File: config.mk
export PLATFORM = ihp-sg13g2
export DESIGN_NAME = mc_control_fsm
export DESIGN_NICKNAME = d
export VERILOG_FILES = /design/src/rtl/mc_control_fsm.sv
export SDC_FILE = /design/constraint.sdc
export NUM_CORES = 1
export LEC_CHECK = 0
export ABC_CLOCK_PERIOD_IN_PS = 900
export BUFFER_PORTS_ARGS = -buffer_cell sg13g2_buf_2
export CAP_MARGIN = 20
export CELL_PAD_IN_SITES_DETAIL_PLACEMENT = 1
export CELL_PAD_IN_SITES_GLOBAL_PLACEMENT = 2
export CORE_UTILIZATION = 24
export DETAILED_ROUTE_END_ITERATION = 8
export GPL_TIMING_DRIVEN = 1
export PLACE_DENSITY_LB_ADDON = 0.1
export SYNTH_ARGS = -nofsm -noshare
export SYNTH_HDL_FRONTEND = slang
export SYNTH_SLANG_ARGS = --single-unit
File: constraint.sdc
create_clock -name clk -period 0.9 [get_ports clk]
set_input_delay 0.18 -clock clk [delete_from_list [all_inputs] [get_ports clk]]
set_output_delay 0.18 -clock clk [all_outputs]
set_load 0.02 [all_outputs]
File: src/rtl/mc_control_fsm.sv
// Multi-cycle control unit: sequences fetch/decode/execute/memory/writeback,
// holds the NZCV flag register and applies conditional execution.
module mc_control_fsm (
    input  logic       clk,
    input  logic       rst_n,
    input  logic [3:0] cond,
    input  logic [1:0] op,
    input  logic [5:0] funct,
    input  logic [3:0] alu_flags,
    output logic       pc_write,
    output logic       ir_write,
    output logic       mem_write,
    output logic       reg_write,
    output logic       adr_src,
    output logic       alu_src_a,
    output logic [1:0] alu_src_b,
    output logic [1:0] result_src,
    output logic [1:0] imm_source,
    output logic [1:0] alu_control,
    output logic [3:0] flags,
    output logic [3:0] state
);

    localparam int unsigned STATE_W = 4;

    typedef enum logic [STATE_W-1:0] {
        S_FETCH  = 4'd0,
        S_DECODE = 4'd1,
        S_MEMADR = 4'd2,
        S_MEMRD  = 4'd3,
        S_MEMWB  = 4'd4,
        S_MEMWR  = 4'd5,
        S_EXEC_R = 4'd6,
        S_EXEC_I = 4'd7,
        S_ALUWB  = 4'd8,
        S_BRANCH = 4'd9
    } state_t;

    localparam logic [3:0] CMD_ADD = 4'b0100;
    localparam logic [3:0] CMD_SUB = 4'b0010;
    localparam logic [3:0] CMD_AND = 4'b0000;
    localparam logic [3:0] CMD_ORR = 4'b1100;
    localparam logic [3:0] CMD_CMP = 4'b1010;

    state_t     state_q;
    state_t     state_d;
    logic [3:0] cmd;
    logic       is_cmp_c;
    logic       cond_ok_c;
    logic [1:0] alu_op_c;
    logic       flag_we_c;
    logic       pc_write_c;
    logic       ir_write_c;
    logic       mem_write_c;
    logic       reg_write_c;
    logic       flag_n;
    logic       flag_z;
    logic       flag_c;
    logic       flag_v;

    assign cmd      = funct[4:1];
    assign is_cmp_c = (cmd == CMD_CMP);
    assign {flag_n, flag_z, flag_c, flag_v} = flags;

    // State register; unused encodings fall back to FETCH via next-state logic
    always_ff @(posedge clk or negedge rst_n) begin
        if (!rst_n) begin
            state_q <= S_FETCH;
        end else begin
            state_q <= state_d;
        end
    end

    // NZCV register, loaded on leaving an execute state when S is set or on CMP
    always_ff @(posedge clk or negedge rst_n) begin
        if (!rst_n) begin
            flags <= 4'b0000;
        end else if (flag_we_c) begin
            flags <= alu_flags;
        end
    end

    // Condition check against the stored flags
    always_comb begin
        cond_ok_c = 1'b0;
        case (cond)
            4'b0000: cond_ok_c = flag_z;
            4'b0001: cond_ok_c = !flag_z;
            4'b0010: cond_ok_c = flag_c;
            4'b0011: cond_ok_c = !flag_c;
            4'b0100: cond_ok_c = flag_n;
            4'b0101: cond_ok_c = !flag_n;
            4'b0110: cond_ok_c = flag_v;
            4'b0111: cond_ok_c = !flag_v;
            4'b1010: cond_ok_c = (flag_n == flag_v);
            4'b1011: cond_ok_c = (flag_n != flag_v);
            4'b1110: cond_ok_c = 1'b1;
            default: cond_ok_c = 1'b0;
        endcase
    end

    // ALU operation from cmd; unknown commands execute as ADD
    always_comb begin
        alu_op_c = 2'b00;
        case (cmd)
            CMD_ADD: alu_op_c = 2'b00;
            CMD_SUB: alu_op_c = 2'b01;
            CMD_AND: alu_op_c = 2'b10;
            CMD_ORR: alu_op_c = 2'b11;
            CMD_CMP: alu_op_c = 2'b01;
            default: alu_op_c = 2'b00;
        endcase
    end

    // Next-state and Moore output decode
    always_comb begin
        state_d     = S_FETCH;
        pc_write_c  = 1'b0;
        ir_write_c  = 1'b0;
        mem_write_c = 1'b0;
        reg_write_c = 1'b0;
        flag_we_c   = 1'b0;
        adr_src     = 1'b0;
        alu_src_a   = 1'b0;
        alu_src_b   = 2'b00;
        result_src  = 2'b00;
        alu_control = 2'b00;
        imm_source  = (op == 2'b11) ? 2'b00 : op;

        case (state_q)
            S_FETCH: begin
                ir_write_c = 1'b1;
                pc_write_c = 1'b1;
                alu_src_a  = 1'b1;
                alu_src_b  = 2'b10;
                result_src = 2'b10;
                state_d    = S_DECODE;
            end
            S_DECODE: begin
                alu_src_a  = 1'b1;
                alu_src_b  = 2'b10;
                result_src = 2'b10;
                if (!cond_ok_c || op == 2'b11) begin
                    state_d = S_FETCH;
                end else if (op == 2'b01) begin
                    state_d = S_MEMADR;
                end else if (op == 2'b00) begin
                    state_d = funct[5] ? S_EXEC_I : S_EXEC_R;
                end else begin
                    state_d = S_BRANCH;
                end
            end
            S_MEMADR: begin
                alu_src_b = 2'b01;
                state_d   = funct[0] ? S_MEMRD : S_MEMWR;
            end
            S_MEMRD: begin
                adr_src = 1'b1;
                state_d = S_MEMWB;
            end
            S_MEMWB: begin
                result_src  = 2'b01;
                reg_write_c = 1'b1;
            end
            S_MEMWR: begin
                adr_src     = 1'b1;
                mem_write_c = 1'b1;
            end
            S_EXEC_R, S_EXEC_I: begin
                alu_src_b   = (state_q == S_EXEC_I) ? 2'b01 : 2'b00;
                alu_control = alu_op_c;
                flag_we_c   = funct[0] || is_cmp_c;
                state_d     = is_cmp_c ? S_FETCH : S_ALUWB;
            end
            S_ALUWB: begin
                reg_write_c = 1'b1;
            end
            S_BRANCH: begin
                alu_src_a  = 1'b1;
                alu_src_b  = 2'b01;
                result_src = 2'b10;
                pc_write_c = 1'b1;
            end
            default: state_d = S_FETCH;
        endcase
    end

    // Enables are suppressed for the whole time reset is held
    assign pc_write  = pc_write_c  & rst_n;
    assign ir_write  = ir_write_c  & rst_n;
    assign mem_write = mem_write_c & rst_n;
    assign reg_write = reg_write_c & rst_n;
    assign state     = STATE_W'(state_q);

endmodule
== After elaboration in Yosys (flattened, before gate mapping) ==
Index checks and enable logic that the tools add are counted.

* Input port bits: 18
* Output and inout bits: 22
* Register bits: 8
* Logic and storage cells: 72

* Reductions and logical operators: 19
* Bitwise gates (word level): 4
* Equal/unequal tests: 26
* Muxes and demuxes: 21

{| class="wikitable"
|+ Operators by type and width
! operator !! count
|-
| 4-bit by 3-bit equality test with 1-bit output, second input constant || 8
|-
| 4-bit equality test, second input constant || 7
|-
| 4-bit by 2-bit equality test with 1-bit output, second input constant || 5
|-
| 4-bit one-hot mux with 5 select lines || 1
|-
| 4-bit two-way mux || 4
|-
| 2-bit OR reduction || 7
|-
| 4-bit logical NOT || 3
|-
| 2-bit one-hot mux with 3 select lines || 2
|-
| 1-bit one-hot mux with 11 select lines || 1
|-
| 1-bit two-way mux || 9
|-
| 4-bit by 1-bit equality test with 1-bit output, second input constant || 2
|-
| 1-bit logical NOT || 5
|-
| 1-bit AND || 4
|-
| 2-bit two-way mux || 2
|-
| 2-bit one-hot mux with 2 select lines || 1
|-
| 3-bit two-way mux || 1
|-
| 3-bit OR reduction || 1
|-
| 2-bit by 1-bit equality test with 1-bit output, second input constant || 1
|-
| 2-bit equality test, second input constant || 1
|-
| 2-bit logical NOT || 1
|-
| 1-bit logical OR || 2
|-
| 1-bit equality test || 1
|-
| 1-bit != test || 1
|}

== Longest topological paths before layout ==
Gate-level depths: netlist of run 1.

* Depth after elaboration: 6
* Gate-level depth with buffers: 5
* Depth with buffers taken out: 5

== Worst setup path before layout of run 1 ==
Ideal clock, no wire load.

* Path type: register -> output
* From: register state_q[1], in the netlist state[1]
* To: output port alu_control[1]
* Data required time: 0.720 ns
* Slack: -0.158 ns
* Data arrival time: 0.878 ns
* Stages on the path, launching flop included: 4
* Cells stage by stage: dfrbpq_1 -> buf_4 -> nand3b_1 -> nor4_1

* Longest elaborated chain between the ends: 3

{| class="wikitable"
|+ Ends and longest elaborated chain
! item !! line !! source
|-
| start: declaration || 45 || <nowiki>state_t state_q;</nowiki>
|-
| start signal: assignment || 70 || <nowiki>state_q <= state_d;</nowiki>
|-
| 4-bit by 3-bit equality test with 1-bit output || 130 || <nowiki>case (state_q)</nowiki>
|-
| 2-bit OR reduction * || 130 ||
|-
| 2-bit two-way mux * || 130 ||
|-
| end: declaration || 19 || <nowiki>output logic [1:0] alu_control,</nowiki>
|}

Mark *: on every way between the ends. The rest lies on a longest branch, timed or not.

== Worst setup path after layout of run 1 ==
* From: register flags[3]
* To: output port flags[3]

{| class="wikitable"
|+ RTL lines
! item !! line !! source
|-
| start: declaration || 20 || <nowiki>output logic [3:0] flags,</nowiki>
|-
| start signal: assignment || 79 || <nowiki>flags <= alu_flags;</nowiki>
|}

No word-level cell between the ends.

==> results of run 1 <==
## registers in the layout, indices dropped and copies added (netlist names)
register and flops:
flags 4, state 4
## worst max-delay path, delay by kind of cell (launching register included)
kind,cells,cell delay (ns)
buf+inv,6,0.48
flops,1,0.21
## metrics by stage
stage	TNS [ns]	power [uW]	std cells	utilization (%)
final	-1.389	2718	167	44.48
after global routing	-2.794	2894	167	44.48
after CTS	-1.506	2556	159	41.63
after detailed placement	-1.109	1999	146	36.71
after global placement	-0.8510	1982	146	36.71
after floorplan	-0.1793	1526	86	-
## area by class of cell
| cell class | instances | area, um2 | share of cell area [%] |
|---|---|---|---|
| inverters | 5 | 29.03 | 1.350 |
| clock buffers | 4 | 50.80 | 2.363 |
| multi-input cells | 69 | 847.3 | 39.41 |
| repair buffers | 81 | 820.1 | 38.14 |
| flip-flops and latches | 8 | 402.8 | 18.73 |
## per-layer routing
layer	part of all wire, %	up-vias
Metal3	39	2
Metal4	0.58	0
Metal1	-	467
Metal2	61	360
Metal5	0	-
## synthesized netlist by cell type, types with 2 or more instances
cell type,count
a21o_1,4
a21oi_1,5
a221oi_1,2
and2_1,2
and3_1,2
buf_1,2
buf_4,2
dfrbpq_1,8
inv_1,5
mux2_1,7
nand2_1,4
nand2b_1,8
nand3b_1,3
nor2_1,4
nor2b_1,3
nor3_1,6
nor3_2,2
nor4_1,3
o21ai_1,5
or2_1,2
xor2_1,3
## where the power goes
group	switching, uW	internal (uW)
Sequential	99.8	706
Clock	85.7	134
Combinational	766	927
## kinds of logic after synthesis
logic type,count (synthesis)
multiplexers,7
XOR/XNOR,4
buffers and inverters,9
AO/OA/AOI/OAI,16
flip-flops,8
AND/OR/NAND/NOR,42
## worst min-delay path by stage
stage	start	cells after the start	slack, ns	to
6_report	alu_flags[1]	2	0.21	flags[1]$_DFFE_PN0P_
5_1_grt	alu_flags[1]	2	0.21	flags[1]$_DFFE_PN0P_
4_1_cts	alu_flags[1]	2	0.21	flags[1]$_DFFE_PN0P_
3_5_place_dp	alu_flags[0]	2	0.37	flags[0]$_DFFE_PN0P_
3_3_place_gp	alu_flags[3]	2	0.38	flags[3]$_DFFE_PN0P_
2_1_floorplan	rst_n	0	0.28	flags[1]$_DFFE_PN0P_
## timing repair
action | 4_1_cts | 5_1_grt
setup buffers | 9 | 8
hold buffers | 0 | 0
pin swaps | 3 | 11
resized for setup | 14 | 14
endpoints found under the setup margin | 16 | 20
==> results.ini, run 1 <==
[yosys]
synthMuxAreaShare_pct=10.32
synth_cell_types=25
syn-num-nets=104
synth-xor-area-share_pct=4.720
synth_comb_area_leader=simple AND/OR/NAND/NOR gates
yosysTopAreaCell=dfrbpq_1
synth-simple-area-share_pct=33.48
synth-seq-cells=8
synthTopCellsByArea=dfrbpq_1 (32%), mux2_1 (10%), nand2b_1 (5.9%), nor3_1 (4.4%), a21o_1 (4.1%)
synth_compound_area_share_pct=13.86
synthFlopType=dfrbpq_1
syn_inst=86
syn_area_mm2=0.001230
synth_area_per_cell_um2=14.30
ys_warn_count=1
synth_top_area_share_pct=31.86
synth_seq_area_share_pct=31.86

[drt]
wl_metal3_mm=1.531
wl_metal2_mm=2.385
dr_wl_metal4_um=23
via_per_inst=4.964
drt_first_pass_iters=3
totalWireLength_mm=3.940
ant_nets=0
drc=0
via_count=829
avgRoutedWirePerCell_um=23.59
drt_iter0_markers=40

[floorplan]
coreArea_mm2=0.004834
die_y_um=106.6
die_area_mm2=0.01136
start_util_pct=25.45
ios=40
taps=0
die_w_um=106.6
placementRows=18

[critical_path]
startpoint_type=flop
rr_worst_depth=5
rr_startpoint=flags[3]$_DFFE_PN0P_
path_cells=buf_1, buf_1, buf_1, buf_1, buf_1, buf_2
critical_path.slowest_cell=dfrbpq_2
worst_ep_required_time_ns=0.72
critical_path_peak_fanout=6
slowest_delay_ns=0.21
end_kind=primary output
cp-endpoint=flags[3]
crit-reg2reg-capture=state[1]$_DFF_PN0_
reg2reg_slack_ns=-0.08
cpMostUsedCell=buf_1
startpoint=flags[3]$_DFFE_PN0P_
critPathKind=reg -> out
cp_data_arrival_time_ns=0.85

[status]
status=finished with violations
violations=setup timing

[final_layout]
drive_gt1_share_pct=47.90
synthToLayoutAreaGrowth_pct=74.78
nets=186
final_common_cell=buf_2
postLayoutCellArea_mm2=0.002150
most-common-layout-cells=buf_2 (43), buf_1 (29), buf_8 (9), mux2_1 (7)
fill_cells=359
antenna_cells=0

[sta]
slew_violations=0
whs_ns=0.2070
rsz0062_at_grt=yes
fin_skew_ns=0.009530
setup_viol=21
max_slew_margin_pct=91.30
hold_violations=0
period_share_pct=114.8
setup_ws_ns=-0.1334
max_freq_mhz=967.6
tightest_slew_ns=0.2183
period_minus_slack_ns=1.033
drv_fanout=0

[pwr]
cellPowerDensity_mw_per_mm2=1264
p_leak_uw=0.1681
ir_worst_vdd_uv=15490

[cts]
clock_path_buffers=2
cts_made_buffers=3
cts_root_buffer=buf_4
cts_tree=done
path_clk_slew_ns=0.04
htreeDepth=1
insertion_delay_ns=0.17
cts_sinks=8

[global_routing]
top_usage_layer=Metal2
grt_pass1_vias=944
grt_use_metal3_pct=7.288
antenna_found_initial=0
gr-total-overflow=0
grt_max_degree=9
grt_pass1_wl_mm=5.940
grt_usage_pct=4.799
grt_use_metal4_pct=0
metal2_usage_pct=12.55

[job]
maxCapViolCount=0

[place]
dp.final_hpwl_mm=3.136
place_ws_ns=-0.1535
place_area_mm2=0.001774
gp_congestion=0.5251
io_buffers=39

[min_path]
hp-class=in -> reg

Note: power is estimated with default switching activity, not from simulation.
==> run 2: changes to the inputs <==
--- a/config.mk
+++ b/config.mk
@@ -5,12 +5,12 @@
 export SDC_FILE = /design/constraint.sdc
 export NUM_CORES = 1
 export LEC_CHECK = 0
-export ABC_CLOCK_PERIOD_IN_PS = 900
+export ABC_CLOCK_PERIOD_IN_PS = 1000
 export BUFFER_PORTS_ARGS = -buffer_cell sg13g2_buf_2
 export CAP_MARGIN = 20
 export CELL_PAD_IN_SITES_DETAIL_PLACEMENT = 1
 export CELL_PAD_IN_SITES_GLOBAL_PLACEMENT = 2
-export CORE_UTILIZATION = 24
+export CORE_UTILIZATION = 27
 export DETAILED_ROUTE_END_ITERATION = 8
 export GPL_TIMING_DRIVEN = 1
 export PLACE_DENSITY_LB_ADDON = 0.1
==> constraint.sdc (replaced) <==
create_clock -name clk -period 1 [get_ports clk]
set_input_delay 0.2 -clock clk [delete_from_list [all_inputs] [get_ports clk]]
set_output_delay 0.2 -clock clk [all_outputs]
set_load 0.02 [all_outputs]
==> run 2 against run 1 <==
Against the previous run:
- total power is 24% lower
- the run still ends with setup timing unresolved
- first-iteration DRC count shrank 53%
- sequential share of layout area rose by 2.0 points
- non-clock buffer count shrank 15
- critical path type is now reg -> reg
- cell count fell by 9.6%
- global-route usage fell by 0.057 points
- core utilization up 0.14 points
- die area fell by 7.5%
- wire length down 8.4%
- hold slack improved by 0.030 ns
==> results.ini, run 2 (synthesis results as in run 1) <==
[sta]
whs_ns=0.2373
max_slew_margin_pct=90.99
setup_ws_ns=-0.04356
tightest_slew_ns=0.2258
max_freq_mhz=958.3
rsz0062_at_grt=yes
slew_violations=0
period_minus_slack_ns=1.044
fin_skew_ns=0.001924
period_share_pct=104.4
setup_viol=3
drv_fanout=0
hold_violations=0

[min_path]
hp-class=in -> reg

[drt]
ant_nets=0
via_count=794
via_per_inst=5.258
drt_first_pass_iters=3
totalWireLength_mm=3.609
drt_iter0_markers=19
drc=0
avgRoutedWirePerCell_um=23.90

[place]
dp.final_hpwl_mm=3.015
io_buffers=39
place_ws_ns=-0.09231
gp_congestion=0.5045

[cts]
path_clk_slew_ns=0.05
clock_path_buffers=2
cts_sinks=8
cts_made_buffers=3
insertion_delay_ns=0.15
cts_root_buffer=buf_2
cts_tree=done
htreeDepth=1

[global_routing]
grt_max_degree=9
gr-total-overflow=0
grt_pass1_vias=855
grt_usage_pct=4.743
grt_pass1_wl_mm=5.479
antenna_found_initial=0

[final_layout]
antenna_cells=0
final_common_cell=buf_2
drive_gt1_share_pct=45.70
nets=171
synthToLayoutAreaGrowth_pct=56.64
final_core_util_pct=44.62
most-common-layout-cells=buf_2 (46), buf_1 (18), mux2_1 (7), nand2b_1 (6)

[critical_path]
reg2reg_slack_ns=-0.04
critical_path.slowest_cell=dfrbpq_2
path_cells=xor2_1, o21ai_1, a21oi_2, a221oi_1, a21o_1
end_kind=flop
critical_path_peak_fanout=6
worst_ep_required_time_ns=1.03
slowest_delay_ns=0.22
path_delay_family=compound AO/OA/AOI/OAI gates
startpoint_type=flop
crit_buf_inv=0
cp_data_arrival_time_ns=1.08
critPathKind=reg -> reg

[floorplan]
die_y_um=102.5
die_area_mm2=0.01051
coreArea_mm2=0.004318
ios=40
start_util_pct=28.49
taps=0
placementRows=17
die_w_um=102.5

[status]
status=finished with violations
violations=setup timing

[pwr]
p_leak_uw=0.1459
ir_worst_vdd_uv=7218
cellPowerDensity_mw_per_mm2=1068

[job]
maxCapViolCount=0

[run 2: cell count changes in the layout (fill, tap and decap cells not counted), sizes merged]
cell / delta
buf: -16
[run 2: timing repair]
| item | in CTS | in global routing |
|---|---|---|
| resized for setup | 8 | 16 |
| hold buffers | 0 | 0 |
| gates cloned | 0 | 0 |
| endpoints found under the setup margin | 14 | 18 |
| setup buffers | 4 | 2 |
| pin swaps | 6 | 6 |
[run 2: per-layer routing]
layer,global-route usage [%],up-vias,routed length [um]
Metal3,7.503,4,1591
Metal2,12.06,353,2009
Metal4,0,0,9
Metal1,-,437,-
Metal5,0,-,0
[run 2: worst paths after layout]
check,startpoint,end,cells after the start
max,flags[3]$_DFFE_PN0P_,state[3]$_DFF_PN0_,5
min,alu_flags[2],flags[2]$_DFFE_PN0P_,2
max reg2reg,flags[3]$_DFFE_PN0P_,state[3]$_DFF_PN0_,5
min reg2reg,flags[1]$_DFFE_PN0P_,flags[1]$_DFFE_PN0P_,1
max in group asynchronous,rst_n,flags[0]$_DFFE_PN0P_,2
min in group asynchronous,rst_n,state[2]$_DFF_PN0_,2
[run 2: cell type report]
class | count | area, um2
multi-input cells | 69 | 832.8
repair buffers | 66 | 638.7
clock buffers | 3 | 27.22
inverters | 5 | 29.03
fillers | 326 | 2391
flip-flops and latches | 8 | 399.2
[run 2: metrics by stage]
step,setup TNS (ns),cells,total power [uW],instance area (um2)
2_1_floorplan,-0.02049,86,1317,1241
3_3_place_gp,-0.2226,143,1725,1718
3_5_place_dp,-0.3107,143,1743,1718
4_1_cts,-0.1175,150,1919,1807
5_1_grt,-1.111,151,2207,1927
6_report,-0.1106,151,2058,1927
[run 2: power by group]
| group | internal [uW] | total [uW] | switching (uW) |
|---|---|---|---|
| clock | 59.3 | 126 | 67.1 |
| combinational | 618 | 1200 | 584 |
| sequential | 626 | 729 | 102 |
| total | 1300 | 2060 | 754 |
==> run 3: changes to the inputs <==
--- a/config.mk
+++ b/config.mk
@@ -10,6 +10,7 @@
 export CAP_MARGIN = 20
 export CELL_PAD_IN_SITES_DETAIL_PLACEMENT = 1
 export CELL_PAD_IN_SITES_GLOBAL_PLACEMENT = 2
+export CORE_MARGIN = 24
 export CORE_UTILIZATION = 27
 export DETAILED_ROUTE_END_ITERATION = 8
 export GPL_TIMING_DRIVEN = 1
==> run 3 against run 2 <==
Against the previous run:
- the run still ends with setup timing unresolved
- flip-flop and latch count is the same
- design area is 8.6% higher
- die area is 27% higher
- sequential share of layout area decreased by 1.5 points
- cell count up 6.6%
- core utilization is 3.8 points higher
- clock power barely moved
- register-to-register slack hardly changed
- highest routed layer unchanged
==> results.ini, run 3 (synthesis results as in run 1) <==
[drt]
totalWireLength_mm=4.005
ant_nets=0
via_count=835
avgRoutedWirePerCell_um=24.88
drt_first_pass_iters=4
via_per_inst=5.186
drc=0
drt_iter0_markers=44

[critical_path]
reg2reg_slack_ns=-0.06
end_kind=flop
rr_startpoint=flags[3]$_DFFE_PN0P_
rr_worst_depth=6
critPathKind=reg -> reg
critical_path_peak_fanout=6
worst_ep_required_time_ns=1.03
startpoint_type=flop
crit-reg2reg-capture=state[1]$_DFF_PN0_
cp_data_arrival_time_ns=1.09

[sta]
tightest_slew_ns=0.2161
max_slew_margin_pct=91.38
setup_viol=8
fin_skew_ns=0.005638
hold_violations=0
setup_ws_ns=-0.05632
period_minus_slack_ns=1.056
slew_violations=0
setup_tns_ns=-0.2450
period_share_pct=105.6
rsz0062_at_grt=yes
drv_fanout=0
max_freq_mhz=946.7

[cts]
cts_made_buffers=3
insertion_delay_ns=0.15
path_clk_slew_ns=0.05
htreeDepth=1
cts_tree=done
clock_path_buffers=2
cts_root_buffer=buf_2
cts_sinks=8
holdBufCountCts=0

[status]
violations=setup timing
status=finished with violations

[final_layout]
synthToLayoutAreaGrowth_pct=70.06
regArea_um2=402.8
antenna_cells=0
multi_input_comb_area_um2=851.0
final_common_cell=buf_2
most-common-layout-cells=buf_2 (49), buf_1 (21), buf_8 (9), mux2_1 (7)
fill_cells=334
drive_gt1_share_pct=50.31
nets=181

[place]
gp_congestion=0.5027
dp.final_hpwl_mm=3.237
place_ws_ns=-0.09998
io_buffers=39

[floorplan]
coreArea_mm2=0.004318
taps=0
start_util_pct=28.49
die_w_um=115.5
placementRows=17
die_area_mm2=0.01334
ios=40
die_y_um=115.5

[min_path]
hp-class=in -> reg
hold_end=flags[2]$_DFFE_PN0P_
min_path_cells=2
hp-start=alu_flags[2]

[pwr]
p_leak_uw=0.1354
ir_worst_vdd_uv=7153
cellPowerDensity_mw_per_mm2=1099

[global_routing]
grt_pass1_wl_mm=6.033
grt_pass1_vias=903
grt_usage_pct=4.021
gr-total-overflow=0
antenna_found_initial=0
grt_max_degree=9

[job]
maxCapViolCount=0

-- run 3: changes by cell type in the layout (fill, tap and decap cells not counted), sizes merged --
cell	before	now
buf	69	79
-- run 3: where the power goes --
group / switching (uW) / internal, uW
sequential: 98.4 / 634
combinational: 654 / 785
clock: 67.8 / 59.3
total: 820 / 1480
-- run 3: through the flow --
step / hold WS [ns] / area, um2 / instances / util (%) / total power, uW
after floorplan: 0.2970 / 1241 / 86 / - / 1317
after global placement: 0.3461 / 1720 / 143 / 39.83 / 1740
after detailed placement: 0.3467 / 1720 / 143 / 39.83 / 1754
after CTS: 0.2299 / 1872 / 154 / 43.36 / 2015
after global routing: 0.2242 / 2092 / 161 / 48.45 / 2448
final: 0.2321 / 2092 / 161 / 48.45 / 2298
-- run 3: per-layer routing --
layer	wire length [um]	GRT usage, %	up-vias
Metal1	-	-	459
Metal2	2217	10.42	370
Metal3	1768	6.158	6
Metal4	20	0	0
Metal5	0	0	-
-- run 3: worst max-delay path, stage by stage, from the launching register on --
cell      delay (ns)
dfrbpq_2        0.21
xor2_1          0.10
o21ai_1         0.13
a21oi_2         0.09
buf_1           0.08
a221oi_1        0.18
a21o_1          0.15
-- run 3: worst max path at each step --
stage | slack [ns] | end | start | cells past startpoint
floorplan | -0.02 | alu_control[0] | state[1]$_DFF_PN0_ | 3
global placement | -0.09 | state[0]$_DFF_PN0_ | cond[3] | 6
detailed placement | -0.1 | state[0]$_DFF_PN0_ | cond[3] | 6
CTS | -0.04 | state[0]$_DFF_PN0_ | flags[3]$_DFFE_PN0P_ | 5
global route | -0.14 | state[1]$_DFF_PN0_ | flags[3]$_DFFE_PN0P_ | 6
finish | -0.06 | state[1]$_DFF_PN0_ | flags[3]$_DFFE_PN0P_ | 6
-- run 3: timing repair --
action / CTS / global route
resized for setup: 15 / 27
setup buffers: 8 / 7
pin swaps: 7 / 11
endpoints found under the setup margin: 11 / 16
endpoints found under the hold margin: 0 / 0
-- run 3: area by class of cell --
type	count	share of cell area, %
multi-input cells	69	40.68
repair buffers	76	37.38
flip-flops and latches	8	19.25
inverters	5	1.388
clock buffers	3	1.301
